$ cat config.mk
export PLATFORM = ihp-sg13g2
export DESIGN_NAME = gpio_in_capture_flat
export DESIGN_NICKNAME = d
export VERILOG_FILES = /design/src/rtl/gpio_pkg.sv /design/src/rtl/gpio_in_capture_if.sv /design/src/rtl/gpio_sync_edge.sv /design/src/rtl/gpio_in_capture.sv /design/src/flat_wrapper.sv
export SDC_FILE = /design/constraint.sdc
export NUM_CORES = 1
export LEC_CHECK = 0
export BUFFER_PORTS_ARGS = -buffer_cell sg13g2_buf_4
export CAP_MARGIN = 20
export CORE_AREA = 17 17 324 327
export DETAILED_ROUTE_END_ITERATION = 8
export DIE_AREA = 0 0 341 344
export GPL_TIMING_DRIVEN = 0
export PLACE_DENSITY = 0.76
export SLEW_MARGIN = 25
export SYNTH_ARGS = -nofsm -noshare
export SYNTH_HDL_FRONTEND = slang
export SYNTH_SLANG_ARGS = --single-unit
export TNS_END_PERCENT = 30
$ cat constraint.sdc
create_clock -name clk -period 1.1 [get_ports clk]
set_input_delay 0.165 -clock clk [delete_from_list [all_inputs] [get_ports clk]]
set_output_delay 0.165 -clock clk [all_outputs]
set_load 0.005 [all_outputs]
$ cat src/rtl/gpio_pkg.sv
// Shared constants for the GPIO input capture block: default geometry,
// register address spaces and the post-reset arming delay.
package gpio_pkg;

  localparam int GPIO_N     = 4;
  localparam int GPIO_WIDTH = 32;
  localparam int GPIO_AW    = 2;

  // addr MSB selects the register space
  localparam logic ADDR_SNAP = 1'b0;
  localparam logic ADDR_PEND = 1'b1;

  localparam logic [1:0] ARM_CYCLES = 2'd3;

  typedef enum logic {
    SPACE_SNAP = 1'b0,
    SPACE_PEND = 1'b1
  } space_e;

  function automatic space_e space_of(input logic msb);
    return (msb == ADDR_PEND) ? SPACE_PEND : SPACE_SNAP;
  endfunction

endpackage

$ cat src/rtl/gpio_in_capture_if.sv
// Register access bus shared with the GPIO output bank: select, read/write
// strobes, address and write data in; registered read data and valid out.
interface gpio_in_capture_if #(
  parameter int WIDTH = gpio_pkg::GPIO_WIDTH,
  parameter int AW    = gpio_pkg::GPIO_AW
);

  logic             sel;
  logic             ren;
  logic             wen;
  logic [AW:0]      addr;
  logic [WIDTH-1:0] wdata;
  logic [WIDTH-1:0] rdata;
  logic             rvalid;

  modport master (
    output sel, ren, wen, addr, wdata,
    input  rdata, rvalid
  );

  modport slave (
    input  sel, ren, wen, addr, wdata,
    output rdata, rvalid
  );

endinterface

$ cat src/rtl/gpio_sync_edge.sv
// One bank of pin conditioning: 2-flop synchronizer, previous-value register
// and rise/fall event generation gated by the arm qualifier.
module gpio_sync_edge
  import gpio_pkg::*;
#(
  parameter int WIDTH = GPIO_WIDTH
) (
  input  logic             clk,
  input  logic             rstn,
  input  logic [WIDTH-1:0] i_pins,
  input  logic             i_armed,
  input  logic             i_edge_any,
  output logic [WIDTH-1:0] o_sync2,
  output logic [WIDTH-1:0] o_ev
);

  logic [WIDTH-1:0] r_sync1;
  logic [WIDTH-1:0] r_sync2;
  logic [WIDTH-1:0] r_prev;
  logic [WIDTH-1:0] w_rise;
  logic [WIDTH-1:0] w_fall;

  always_ff @(posedge clk or negedge rstn) begin
    if (!rstn) begin
      r_sync1 <= '0;
      r_sync2 <= '0;
      r_prev  <= '0;
    end else begin
      r_sync1 <= i_pins;
      r_sync2 <= r_sync1;
      r_prev  <= r_sync2;
    end
  end

  assign w_rise  = r_sync2 & ~r_prev;
  assign w_fall  = ~r_sync2 & r_prev;
  assign o_sync2 = r_sync2;

  // before arming, the synchronizer is still filling from reset zeros
  assign o_ev = !i_armed   ? '0 :
                i_edge_any ? (w_rise | w_fall) : w_rise;

endmodule

$ cat src/rtl/gpio_in_capture.sv
// GPIO input capture: per-bank synchronized snapshots refreshed round-robin,
// sticky W1C edge-pending registers, register read-back and aggregate irq.
module gpio_in_capture
  import gpio_pkg::*;
#(
  parameter int N     = GPIO_N,
  parameter int WIDTH = GPIO_WIDTH,
  parameter int AW    = $clog2(N)
) (
  input  logic                 clk,
  input  logic                 rstn,
  input  logic [N*WIDTH-1:0]   gpio_pins,
  input  logic                 edge_any,
  gpio_in_capture_if.slave     bus,
  output logic                 irq
);

  localparam logic [AW-1:0] SCAN_STEP = AW'(1);

  logic [AW-1:0]    r_scan;
  logic [1:0]       r_arm;
  logic [WIDTH-1:0] r_snap [N];
  logic [WIDTH-1:0] r_pend [N];
  logic [WIDTH-1:0] r_rdata;
  logic             r_rvalid;
  logic             r_irq;

  logic             w_armed;
  logic             w_wr;
  logic             w_rd;
  logic [AW-1:0]    w_idx;
  logic [WIDTH-1:0] w_sync2 [N];
  logic [WIDTH-1:0] w_ev    [N];
  logic [WIDTH-1:0] w_clr   [N];
  logic             w_any_pend;

  assign w_armed = (r_arm == ARM_CYCLES);
  assign w_wr    = bus.sel & bus.wen;
  assign w_rd    = bus.sel & bus.ren;
  assign w_idx   = bus.addr[AW-1:0];

  for (genvar g = 0; g < N; g++) begin : g_bank
    gpio_sync_edge #(
      .WIDTH (WIDTH)
    ) u_sync_edge (
      .clk        (clk),
      .rstn       (rstn),
      .i_pins     (gpio_pins[g*WIDTH +: WIDTH]),
      .i_armed    (w_armed),
      .i_edge_any (edge_any),
      .o_sync2    (w_sync2[g]),
      .o_ev       (w_ev[g])
    );
  end

  always_ff @(posedge clk or negedge rstn) begin
    if (!rstn) begin
      r_scan <= '0;
      r_arm  <= '0;
    end else begin
      r_scan <= r_scan + SCAN_STEP;
      if (r_arm != ARM_CYCLES) begin
        r_arm <= r_arm + 2'd1;
      end
    end
  end

  always_ff @(posedge clk or negedge rstn) begin
    if (!rstn) begin
      for (int k = 0; k < N; k++) begin
        r_snap[k] <= '0;
      end
    end else begin
      r_snap[r_scan] <= w_sync2[r_scan];
    end
  end

  // snapshot-space writes never match here, so they fall through harmlessly
  always_comb begin
    for (int k = 0; k < N; k++) begin
      w_clr[k] = '0;
      if (w_wr && (bus.addr == {ADDR_PEND, k[AW-1:0]})) begin
        w_clr[k] = bus.wdata;
      end
    end
  end

  // a new event on a bit being cleared in the same cycle survives the clear
  always_ff @(posedge clk or negedge rstn) begin
    if (!rstn) begin
      for (int k = 0; k < N; k++) begin
        r_pend[k] <= '0;
      end
    end else begin
      for (int k = 0; k < N; k++) begin
        r_pend[k] <= (r_pend[k] & ~w_clr[k]) | w_ev[k];
      end
    end
  end

  always_comb begin
    w_any_pend = 1'b0;
    for (int k = 0; k < N; k++) begin
      w_any_pend = w_any_pend | (|r_pend[k]);
    end
  end

  always_ff @(posedge clk or negedge rstn) begin
    if (!rstn) begin
      r_irq <= 1'b0;
    end else begin
      r_irq <= w_any_pend;
    end
  end

  // reads sample pre-edge state, so a same-cycle W1C returns the old value
  always_ff @(posedge clk or negedge rstn) begin
    if (!rstn) begin
      r_rdata  <= '0;
      r_rvalid <= 1'b0;
    end else begin
      r_rvalid <= w_rd;
      if (w_rd) begin
        if (space_of(bus.addr[AW]) == SPACE_PEND) begin
          r_rdata <= r_pend[w_idx];
        end else begin
          r_rdata <= r_snap[w_idx];
        end
      end
    end
  end

  assign bus.rdata  = r_rdata;
  assign bus.rvalid = r_rvalid;
  assign irq        = r_irq;

endmodule

$ cat src/flat_wrapper.sv
// flat-port wrapper written by rule: the top's interface ports become plain ports
module gpio_in_capture_flat import gpio_pkg::*;
#(
  parameter int N     = GPIO_N,
  parameter int WIDTH = GPIO_WIDTH,
  parameter int AW    = $clog2(N)
)
  (clk, rstn, gpio_pins, edge_any, irq, bus_sel, bus_ren, bus_wen, bus_addr, bus_wdata, bus_rdata, bus_rvalid);
  gpio_in_capture_if #(.WIDTH(WIDTH), .AW(AW)) bus_i ();
  input  logic clk;
  input  logic rstn;
  input  logic [N*WIDTH-1:0] gpio_pins;
  input  logic edge_any;
  output logic irq;
  input wire logic [$bits(bus_i.sel)-1:0] bus_sel;
  input wire logic [$bits(bus_i.ren)-1:0] bus_ren;
  input wire logic [$bits(bus_i.wen)-1:0] bus_wen;
  input wire logic [$bits(bus_i.addr)-1:0] bus_addr;
  input wire logic [$bits(bus_i.wdata)-1:0] bus_wdata;
  output wire logic [$bits(bus_i.rdata)-1:0] bus_rdata;
  output wire logic [$bits(bus_i.rvalid)-1:0] bus_rvalid;
  assign bus_i.sel = bus_sel;
  assign bus_i.ren = bus_ren;
  assign bus_i.wen = bus_wen;
  assign bus_i.addr = bus_addr;
  assign bus_i.wdata = bus_wdata;
  assign bus_rdata = bus_i.rdata;
  assign bus_rvalid = bus_i.rvalid;
  gpio_in_capture #(.N(N), .WIDTH(WIDTH), .AW(AW)) u_core (.clk(clk), .rstn(rstn), .gpio_pins(gpio_pins), .edge_any(edge_any), .bus(bus_i), .irq(irq));
endmodule
==> results of run 1 <==
worst max-delay path, stage by stage (launching register included):
cell      delay (ps)
dfrbpq_1         220
nor4_2           270
nand4_1          270
nor4_2           200
nand2_2          130
layer usage:
layer | wire length, um | GRT usage (%) | share of wire, % | vias up
Metal1 | - | - | - | 8067
Metal2 | 53420 | 28.19 | 51 | 8232
Metal3 | 45530 | 17.88 | 44 | 557
Metal4 | 5163 | 1.051 | 5.0 | 6
Metal5 | 33 | 0 | 0.032 | -
final cells by class:
| class | instances | share of cell area [%] |
|---|---|---|
| sequential | 678 | 56.21 |
| timing repair buffer | 545 | 11.87 |
| multi-input combinational | 922 | 21.32 |
| buffer | 85 | 1.590 |
| clock buffer | 113 | 8.672 |
| inverter | 35 | 0.3254 |
| clock inverter | 1 | 0.01228 |
how the worst min path moves through the flow:
stage	startpoint	to	slack, ps	depth (start not counted)
after detailed placement	u_core.g_bank[0].u_sync_edge.r_sync1[13]	u_core.g_bank[0].u_sync_edge.o_sync2[13]	180	0
after global routing	bus_wdata[10]	u_core.r_pend[74]	3	3
after global placement	u_core.g_bank[3].u_sync_edge.r_sync1[25]	u_core.g_bank[3].u_sync_edge.o_sync2[25]	190	0
after floorplan	u_core.g_bank[0].u_sync_edge.r_sync1[0]	u_core.g_bank[0].u_sync_edge.o_sync2[0]	180	0
final	bus_wdata[11]	u_core.r_pend[75]	60	3
after CTS	bus_wdata[13]	u_core.r_pend[77]	3	3
flip-flops by register name (all words and copies together) (netlist names):
register,flops
u_core.g_bank.u_sync_edge.r_sync1,128
u_core.bus.rdata,32
u_core.irq,1
u_core.bus.rvalid,1
u_core.g_bank.u_sync_edge.r_prev,128
u_core.r_snap,128
u_core.r_pend,128
u_core.r_arm,2
u_core.r_scan,2
u_core.g_bank.u_sync_edge.o_sync2,128
kinds of logic after synthesis:
logic type | Yosys count | share of synthesized area [%]
AOI/OAI and AO/OA | 320 | 6.463
buffers and inverters | 121 | 2.393
DFF | 678 | 71.10
muxes | 288 | 13.92
and+or+nand+nor | 314 | 6.121
timing repair:
action                                  CTS  global route
resized for setup                       119            26
setup buffers                            10             2
endpoints found under the hold margin   130             5
hold buffers                            130             5
endpoints found under the setup margin  635           163
pin swaps                                15             6
placed cells by master (no fill, tap or decap), drive strengths merged:
cell type,n
or2,2
nand2b,35
nor2b,11
a21oi,64
mux4,64
nor4,34
o21ai,224
mux2,224
buf,608
nor3,1
nand4,9
dfrbpq,678
nand3,1
or3,1
nor2,1
dlygate4sd3,135
nand2,166
inv,36
a21o,32
and2,21
nand3b,32
report_power, final:
part           switching (mW)  internal [mW]
Sequential              0.528           33.4
Clock                    7.32           14.9
Combinational            1.28           1.61
==> impl_metrics.yaml, run 1 <==
placement:
  place_area_mm2: 0.05105
  dp_cells: 2120
  routabilityCongestion: 0.5005
  portBuffers: 199
  dp_slack_ps: -1129
  hpwl_um: 77920
clock_tree:
  htree_levels: 4
  clk_path_buf_depth: 3
  clkTransAtPathRegs_ps: 30
  cts_made_buffers: 102
  cts_tree: "done"
  clock-sinks: 678
  cts_root_buf: "buf_16"
  clkLatencyLatePin_ps: 340
die:
  dieWidth_um: 341
  initial_core_util_pct: 49.74
  die_area_mm2: 0.1173
  rows: 81
  core-area_mm2: 0.09391
  num_tap_cells: 0
  fp.dieH_um: 344
  ios: 203
pwr:
  vdd_drop_max_uv: 28240
  p_leak_nw: 2769
  power.total_mw: 59.02
  powerDensity_mw_per_mm2: 998.5
setup_path:
  setup.worst_path.class: "flip-flop to flip-flop"
  cp.required_ps: 1300
  reg2reg_slack_ps: -140
  crit_fanout: 3
  crit_end: "u_core.irq"
  r2r_cells: 4
  r2r_start: "u_core.r_pend[72]"
  rr_endpoint: "u_core.irq"
  critPathLaunch: "u_core.r_pend[72]"
  cp-start-kind: "flip-flop"
  critPathCaptureType: "flip-flop"
  arrival_ps: 1440
grt:
  antenna_found_initial: 1
  grt_pass1_vias: 17560
  grt_max_degree: 17
  grtUsageTotal_pct: 11.49
  grt_pass1_wl_um: 150100
  grt-ovfl-total: 0
route:
  drc_errors: 0
  num_vias: 16860
  first_iter_violations: 1054
  finalWirelength_um: 104100
  ant_nets: 0
  via_per_inst: 7.088
  firstDrtPassIters: 5
  route.detailed.wl_per_inst_um: 43.78
timing:
  fin_ws_ps: -139.5
  maxSlewViolCount: 0
  fin_worst_skew_ps: 9.178
  period_minus_slack_ps: 1240
  period_share_pct: 112.7
  hold_viol: 0
  maxSlewHeadroom_pct: 86.52
  drv_fanout: 1
  timing.hold.ws_ps: 58.48
  grt_setup_unrepaired: "true"
  worstMarginPinSlew_ps: 338.0
  fin_setup_tns_ps: -159.5
  finalSetupViolCount: 4
  clock.fmax_mhz: 806.8
final_layout:
  area_growth_pct: 26.52
  diodes: 0
  nNetsFinal: 2538
  ff_latch_area_mm2: 0.03322
  layout-drive-gt1-share_pct: 21.14
  post-route-util_pct: 62.94
  multi_input_area_mm2: 0.01260
  stdcell_count: 2379
  final_cell_area_mm2: 0.05910
  fill_cells: 3985
synth:
  synth_common_cells: "dfrbpq_1 (678), mux2_1 (224), o21ai_1 (224)"
  ys_seq_area_share_pct: 71.10
  ys_ff_latch: 678
  synth_top_area_cell: "dfrbpq_1"
  synth_flop_cell: "dfrbpq_1"
  synthCells: 1721
  synth_area_mm2: 0.04671
  yosysMostFrequentCell: "dfrbpq_1"
  yosys_warnings: 1
  syn_nets: 1890
  ys_top_cells_by_area: "dfrbpq_1 (71%), mux2_1 (8.7%), mux4_1 (5.2%), o21ai_1 (4.4%), nand2_1 (2.1%)"
  yosys.area.top_type_share_pct: 71.10
  avgSynthCellArea_um2: 27.14
  ys_types: 26
hold_path:
  min-delay-path-class: "input port to flip-flop"
outcome:
  status: "finished, violations left"
  failed_checks: "fanout limit, setup timing"
job:
  max_cap_viol_count: 0
(Power assumes the default switching activity.)
==> inputs of run 2 (changes only) <==
--- a/config.mk
+++ b/config.mk
@@ -7,13 +7,14 @@
 export LEC_CHECK = 0
 export BUFFER_PORTS_ARGS = -buffer_cell sg13g2_buf_4
 export CAP_MARGIN = 20
-export CORE_AREA = 17 17 324 327
+export CORE_AREA = 17 17 327 330
 export DETAILED_ROUTE_END_ITERATION = 8
-export DIE_AREA = 0 0 341 344
+export DIE_AREA = 0 0 344 347
 export GPL_TIMING_DRIVEN = 0
 export PLACE_DENSITY = 0.76
 export SLEW_MARGIN = 25
 export SYNTH_ARGS = -nofsm -noshare
 export SYNTH_HDL_FRONTEND = slang
+export SYNTH_HIERARCHICAL = 1
 export SYNTH_SLANG_ARGS = --single-unit
 export TNS_END_PERCENT = 30
==> run 2 against run 1 <==
Against the previous run: the flow still finishes with violations (fanout limit, setup timing); worst hold slack improved by 21 ps; sequential power is essentially flat; routed wire length is 1.1% higher; setup slack better by 74 ps; register-to-register slack better by 70 ps; largest cell class unchanged.
==> impl_metrics.yaml, run 2 <==
grt:
  antenna_found_initial: 1
  grt-ovfl-total: 0
  grtUsageTotal_pct: 11.28
  grt_pass1_vias: 18250
  grt_max_degree: 17
  grt_pass1_wl_um: 153200
setup_path:
  critPathLaunch: "u_core/r_pend[28]"
  rr_endpoint: "u_core/irq"
  cp-start-kind: "flip-flop"
  critPathCaptureType: "flip-flop"
  reg2reg_slack_ps: -70
  cp.required_ps: 1300
  arrival_ps: 1370
  setup.worst_path.class: "flip-flop to flip-flop"
  crit_end: "u_core/irq"
  crit_fanout: 3
  r2r_start: "u_core/r_pend[28]"
  r2r_cells: 4
final_layout:
  ff_latch_area_mm2: 0.03324
  fill_cells: 4028
  layout-drive-gt1-share_pct: 21.29
  area_growth_pct: 28.02
  final_cell_mix: "dfrbpq_1 (665), buf_4 (235), nand2_1 (162)"
  multi_input_area_mm2: 0.01326
  nNetsFinal: 2620
  diodes: 0
  final_common_cell: "dfrbpq_1"
outcome:
  failed_checks: "fanout limit, setup timing"
  status: "finished, violations left"
timing:
  timing.hold.ws_ps: 79.80
  clock.fmax_mhz: 857.9
  fin_setup_tns_ps: -455.2
  worstMarginPinSlew_ps: 311.6
  hold_viol: 0
  finalSetupViolCount: 28
  drv_fanout: 1
  fin_ws_ps: -65.63
  fin_worst_skew_ps: 14.37
  maxSlewHeadroom_pct: 87.57
  maxSlewViolCount: 0
  period_share_pct: 106.0
  grt_setup_unrepaired: "true"
  period_minus_slack_ps: 1166
hold_path:
  min-delay-path-class: "input port to flip-flop"
  holdCritStartpoint: "bus_wdata[26]"
pwr:
  p_leak_nw: 2833
  powerDensity_mw_per_mm2: 973.6
  vdd_drop_max_uv: 26550
clock_tree:
  cts_made_buffers: 102
  cts_tree: "done"
  clock-sinks: 678
  htree_levels: 4
  cts_root_buf: "buf_16"
  clkTransAtPathRegs_ps: 20
  clk_path_buf_depth: 3
  clkLatencyLatePin_ps: 340
placement:
  routabilityCongestion: 0.4910
  portBuffers: 200
  hpwl_um: 77460
die:
  num_tap_cells: 0
  die_area_mm2: 0.1194
  fp.dieH_um: 347
  initial_core_util_pct: 49.48
  ios: 203
  dieWidth_um: 344
  core-area_mm2: 0.09596
  rows: 82
synth:
  synth_top_area_cell: "dfrbpq_1"
  synth_common_cells: "dfrbpq_1 (678), nand2_1 (163), o21ai_1 (152)"
  synth_area_mm2: 0.04748
  synth_flop_cell: "dfrbpq_1"
  ys_seq_area_share_pct: 69.95
  syn_nets: 1961
  yosys.area.top_type_share_pct: 69.95
  synthCells: 1792
  yosys_warnings: 8
  yosysMostFrequentCell: "dfrbpq_1"
  ys_types: 26
  ys_top_cells_by_area: "dfrbpq_1 (70%), mux4_1 (5.1%), mux2_1 (4.9%), a21o_1 (3.4%), nand3b_1 (3.4%)"
  ys_ff_latch: 678
  avgSynthCellArea_um2: 26.50
route:
  finalWirelength_um: 105300
  first_iter_violations: 1163
  ant_nets: 0
  num_vias: 17670
  via_per_inst: 7.178
  firstDrtPassIters: 5
  route.detailed.wl_per_inst_um: 42.80
  drc_errors: 0
job:
  max_cap_viol_count: 0
==> run 2: timing repair <==
item,in CTS,in global routing
endpoints found under the setup margin,329,232
resized for setup,168,88
hold buffers,137,2
hold endpoints to repair,147,2
setup buffers,10,15
pin swaps,16,50
==> run 2: worst max-delay path: stages (launching register included) <==
cell	delay, ps
dfrbpq_1	200
nor4_2	220
nand4_1	260
nor4_2	230
nand2_1	130
==> run 2: layer usage <==
layer | track usage, % | wire length, um | up-vias
Metal5 | 0.02006 | 179 | -
Metal4 | 0.4830 | 5189 | 13
Metal3 | 18.24 | 46790 | 625
Metal2 | 27.21 | 53170 | 8688
Metal1 | - | - | 8339
==> run 2: area by class of cell <==
class,count,share of cell area [%]
clock buffers,113,8.432
plain buffers,82,2.203
repair buffers,558,12.80
clock inverters,1,0.01194
inverters,7,0.06567
flip-flops and latches,678,54.68
multi-input cells,1022,21.81
==> run 2: kinds of logic (layout without fill, tap and decap cells) <==
group,count (synthesis),after routing,synth area share [%]
buf+inv,92,761,2.621
simple gates,510,510,10.31
compound gates,320,320,7.092
flops,678,678,69.95
mux,192,192,10.03
==> run 2: power by group <==
part	internal [mW]	switching, mW
combinational	1.72	1.32
sequential	33.4	0.542
clock	14.9	7.30
total	50.0	9.17
==> run 2: through the flow <==
| step | instances | setup WS, ps | utilization (%) | power [mW] | instance area, um2 |
|---|---|---|---|---|---|
| finish | 2461 | -65.63 | 63.34 | 59.18 | 60790 |
| global placement | 1992 | -3791 | 52.51 | 36.85 | 50390 |
| global route | 2461 | -106.3 | 63.34 | 60.31 | 60790 |
| detailed placement | 2186 | -1288 | 53.97 | 36.64 | 51790 |
| CTS | 2447 | -159.6 | 62.55 | 59.02 | 60030 |
| floorplan | 1792 | 138.4 | - | 35.03 | 47480 |
==> run 2: worst min-delay path by stage <==
stage | to | cells after the start | slack, ps
floorplan | u_core/g_bank[0].u_sync_edge/o_sync2[0] | 0 | 180
global placement | u_core/g_bank[3].u_sync_edge/o_sync2[4] | 0 | 180
detailed placement | u_core/g_bank[0].u_sync_edge/o_sync2[21] | 0 | 180
CTS | u_core/r_pend[70] | 3 | 8
global route | u_core/r_pend[109] | 3 | -2
finish | u_core/r_pend[26] | 3 | 80
==> inputs of run 3 (changes only) <==
--- a/config.mk
+++ b/config.mk
@@ -12,6 +12,8 @@
 export DIE_AREA = 0 0 344 347
 export GPL_TIMING_DRIVEN = 0
 export PLACE_DENSITY = 0.76
+export RECOVER_POWER = 50
+export SETUP_SLACK_MARGIN = 0.1
 export SLEW_MARGIN = 25
 export SYNTH_ARGS = -nofsm -noshare
 export SYNTH_HDL_FRONTEND = slang
==> run 3 against run 2 <==
Against the previous run: the flow still finishes with violations (fanout limit, setup timing); sequential power is essentially flat; first-iteration DRC count grew 22%; combinational power grew 3%; sequential share of layout area shrank 1.6 points; flip-flop and latch count is the same; power grew 0.41%; fmax shrank 5.7%; worst hold slack lost 15 ps.
==> impl_metrics.yaml, run 3 (same netlist as run 2, synthesis figures left out) <==
grt:
  grtUsageTotal_pct: 11.78
  grt_max_degree: 17
  grt-ovfl-total: 0
  grt_pass1_vias: 18630
  grt_pass1_wl_um: 159600
  antenna_found_initial: 1
die:
  fp.dieH_um: 347
  die_area_mm2: 0.1194
  core-area_mm2: 0.09596
  ios: 203
  rows: 82
  num_tap_cells: 0
  dieWidth_um: 344
  initial_core_util_pct: 49.48
final_layout:
  multi_input_area_mm2: 0.01323
  diodes: 0
  final_common_cell: "dfrbpq_1"
  final_cell_area_mm2: 0.06264
  final_cell_mix: "dfrbpq_1 (673), nand2_1 (163), buf_16 (158)"
  ff_latch_area_mm2: 0.03322
  area_growth_pct: 31.93
  nNetsFinal: 2662
  layout-drive-gt1-share_pct: 17.22
  fill_cells: 3830
clock_tree:
  cts_made_buffers: 102
  clk_path_buf_depth: 3
  clkLatencyLatePin_ps: 360
  cts_root_buf: "buf_16"
  cts_tree: "done"
  clkTransAtPathRegs_ps: 30
  htree_levels: 4
  clock-sinks: 678
outcome:
  status: "finished, violations left"
  failed_checks: "fanout limit, setup timing"
placement:
  place_area_mm2: 0.05179
  hpwl_um: 77460
  routabilityCongestion: 0.4910
  portBuffers: 200
hold_path:
  holdCritStartpoint: "bus_wdata[13]"
  worstHoldPathCells: 3
  min-delay-path-class: "input port to flip-flop"
  hold_path_end: "u_core/r_pend[45]"
setup_path:
  cpMaxStageDelayCell: "buf_1"
  cp.required_ps: 1280
  slowest_delay_ps: 280
  r2r_cells: 4
  arrival_ps: 1410
  r2r_start: "u_core/r_pend[39]"
  reg2reg_slack_ps: -130
  critPathCaptureType: "asynchronous set/reset pin"
  cp-start-kind: "input port"
  setup.worst_path.class: "input port to asynchronous set/reset pin"
  path_cells: "buf_1, buf_1, buf_1, buf_1, buf_2, buf_2"
  crit_top_cell: "buf_1"
  rr_endpoint: "u_core/irq"
  crit_fanout: 8
route:
  first_iter_violations: 1415
  drc_errors: 0
  ant_nets: 0
  metal3WireLength_um: 48560
  wl_metal4_um: 7377
  firstDrtPassIters: 5
  finalWirelength_um: 113000
  num_vias: 18500
  metal2_length_um: 56930
  via_per_inst: 7.391
  route.detailed.wl_per_inst_um: 45.14
timing:
  fin_worst_skew_ps: 42.37
  maxSlewHeadroom_pct: 85.69
  grt_setup_unrepaired: "true"
  period_minus_slack_ps: 1235
  worstMarginPinSlew_ps: 358.7
  maxSlewViolCount: 0
  period_share_pct: 112.3
  finalSetupViolCount: 360
  timing.hold.ws_ps: 64.72
  fin_ws_ps: -135.4
  drv_fanout: 1
  hold_viol: 0
  clock.fmax_mhz: 809.4
pwr:
  power.total_mw: 59.43
  p_leak_nw: 2762
  powerDensity_mw_per_mm2: 948.7
  vdd_drop_max_uv: 50380
job:
  max_cap_viol_count: 0
-- run 3: cell types whose count changed in the layout (fill, tap and decap cells not counted), sizes merged --
| cell | change |
|---|---|
| dlygate4sd2 | +127 |
| dlygate4sd3 | +1 |
| buf | -86 |
-- run 3: per-stage QoR --
stage,util (%),cells,setup slack [ps],setup TNS (ps)
3_5_place_dp,53.97,2186,-1288,-229810
5_1_grt,65.28,2503,-176.4,-20370
2_1_floorplan,-,1792,138.4,0
3_3_place_gp,52.51,1992,-3791,-2216380
4_1_cts,64.34,2484,-159.6,-292.6
6_report,65.28,2503,-135.4,-21350
-- run 3: worst max-delay path: cells and delay by family --
kind                   cells  cell delay (ps)
buffers and inverters      6             1240
-- run 3: layout make-up --
| type | instances | share of cell area [%] |
|---|---|---|
| clock buffer | 113 | 8.182 |
| clock inverter | 1 | 0.01159 |
| timing repair buffer | 597 | 14.61 |
| sequential | 678 | 53.04 |
| inverter | 7 | 0.08979 |
| multi-input combinational | 1022 | 21.12 |
| buffer | 85 | 2.949 |
-- run 3: worst max path at each step --
stage                 startpoint                                  endpoint  slack [ps]
6_report                    rstn  u_core/g_bank[2].u_sync_edge/r_sync1[27]        -140
5_1_grt          u_core/r_arm[1]                         u_core/r_pend[18]        -180
4_1_cts        u_core/r_pend[92]                                u_core/irq        -160
3_5_place_dp         bus_addr[1]                       u_core/bus.rdata[9]       -1290
3_3_place_gp                rstn  u_core/g_bank[0].u_sync_edge/r_sync1[23]       -3790
2_1_floorplan        bus_addr[0]                        u_core/r_pend[100]         140
-- run 3: report_power, final --
| part | internal [mW] | switching, mW | total [mW] |
|---|---|---|---|
| clock network | 14.9 | 7.43 | 22.3 |
| registers | 33.4 | 0.569 | 34.0 |
| logic | 1.76 | 1.37 | 3.13 |
-- run 3: per-layer routing --
metal   GRT usage (%)  part of all wire [%]  vias up
Metal1              -                     -     8424
Metal5              0                 0.098        -
Metal3          18.52                    43      894
Metal4         0.6846                   6.5       13
Metal2          28.92                    50     9168
-- run 3: what timing repair did --
action	CTS	global route
endpoints found under the setup margin	452	298
endpoints found under the hold margin	147	3
hold buffers	137	3
pin swaps	76	50
setup buffers	47	16
resized for setup	323	76
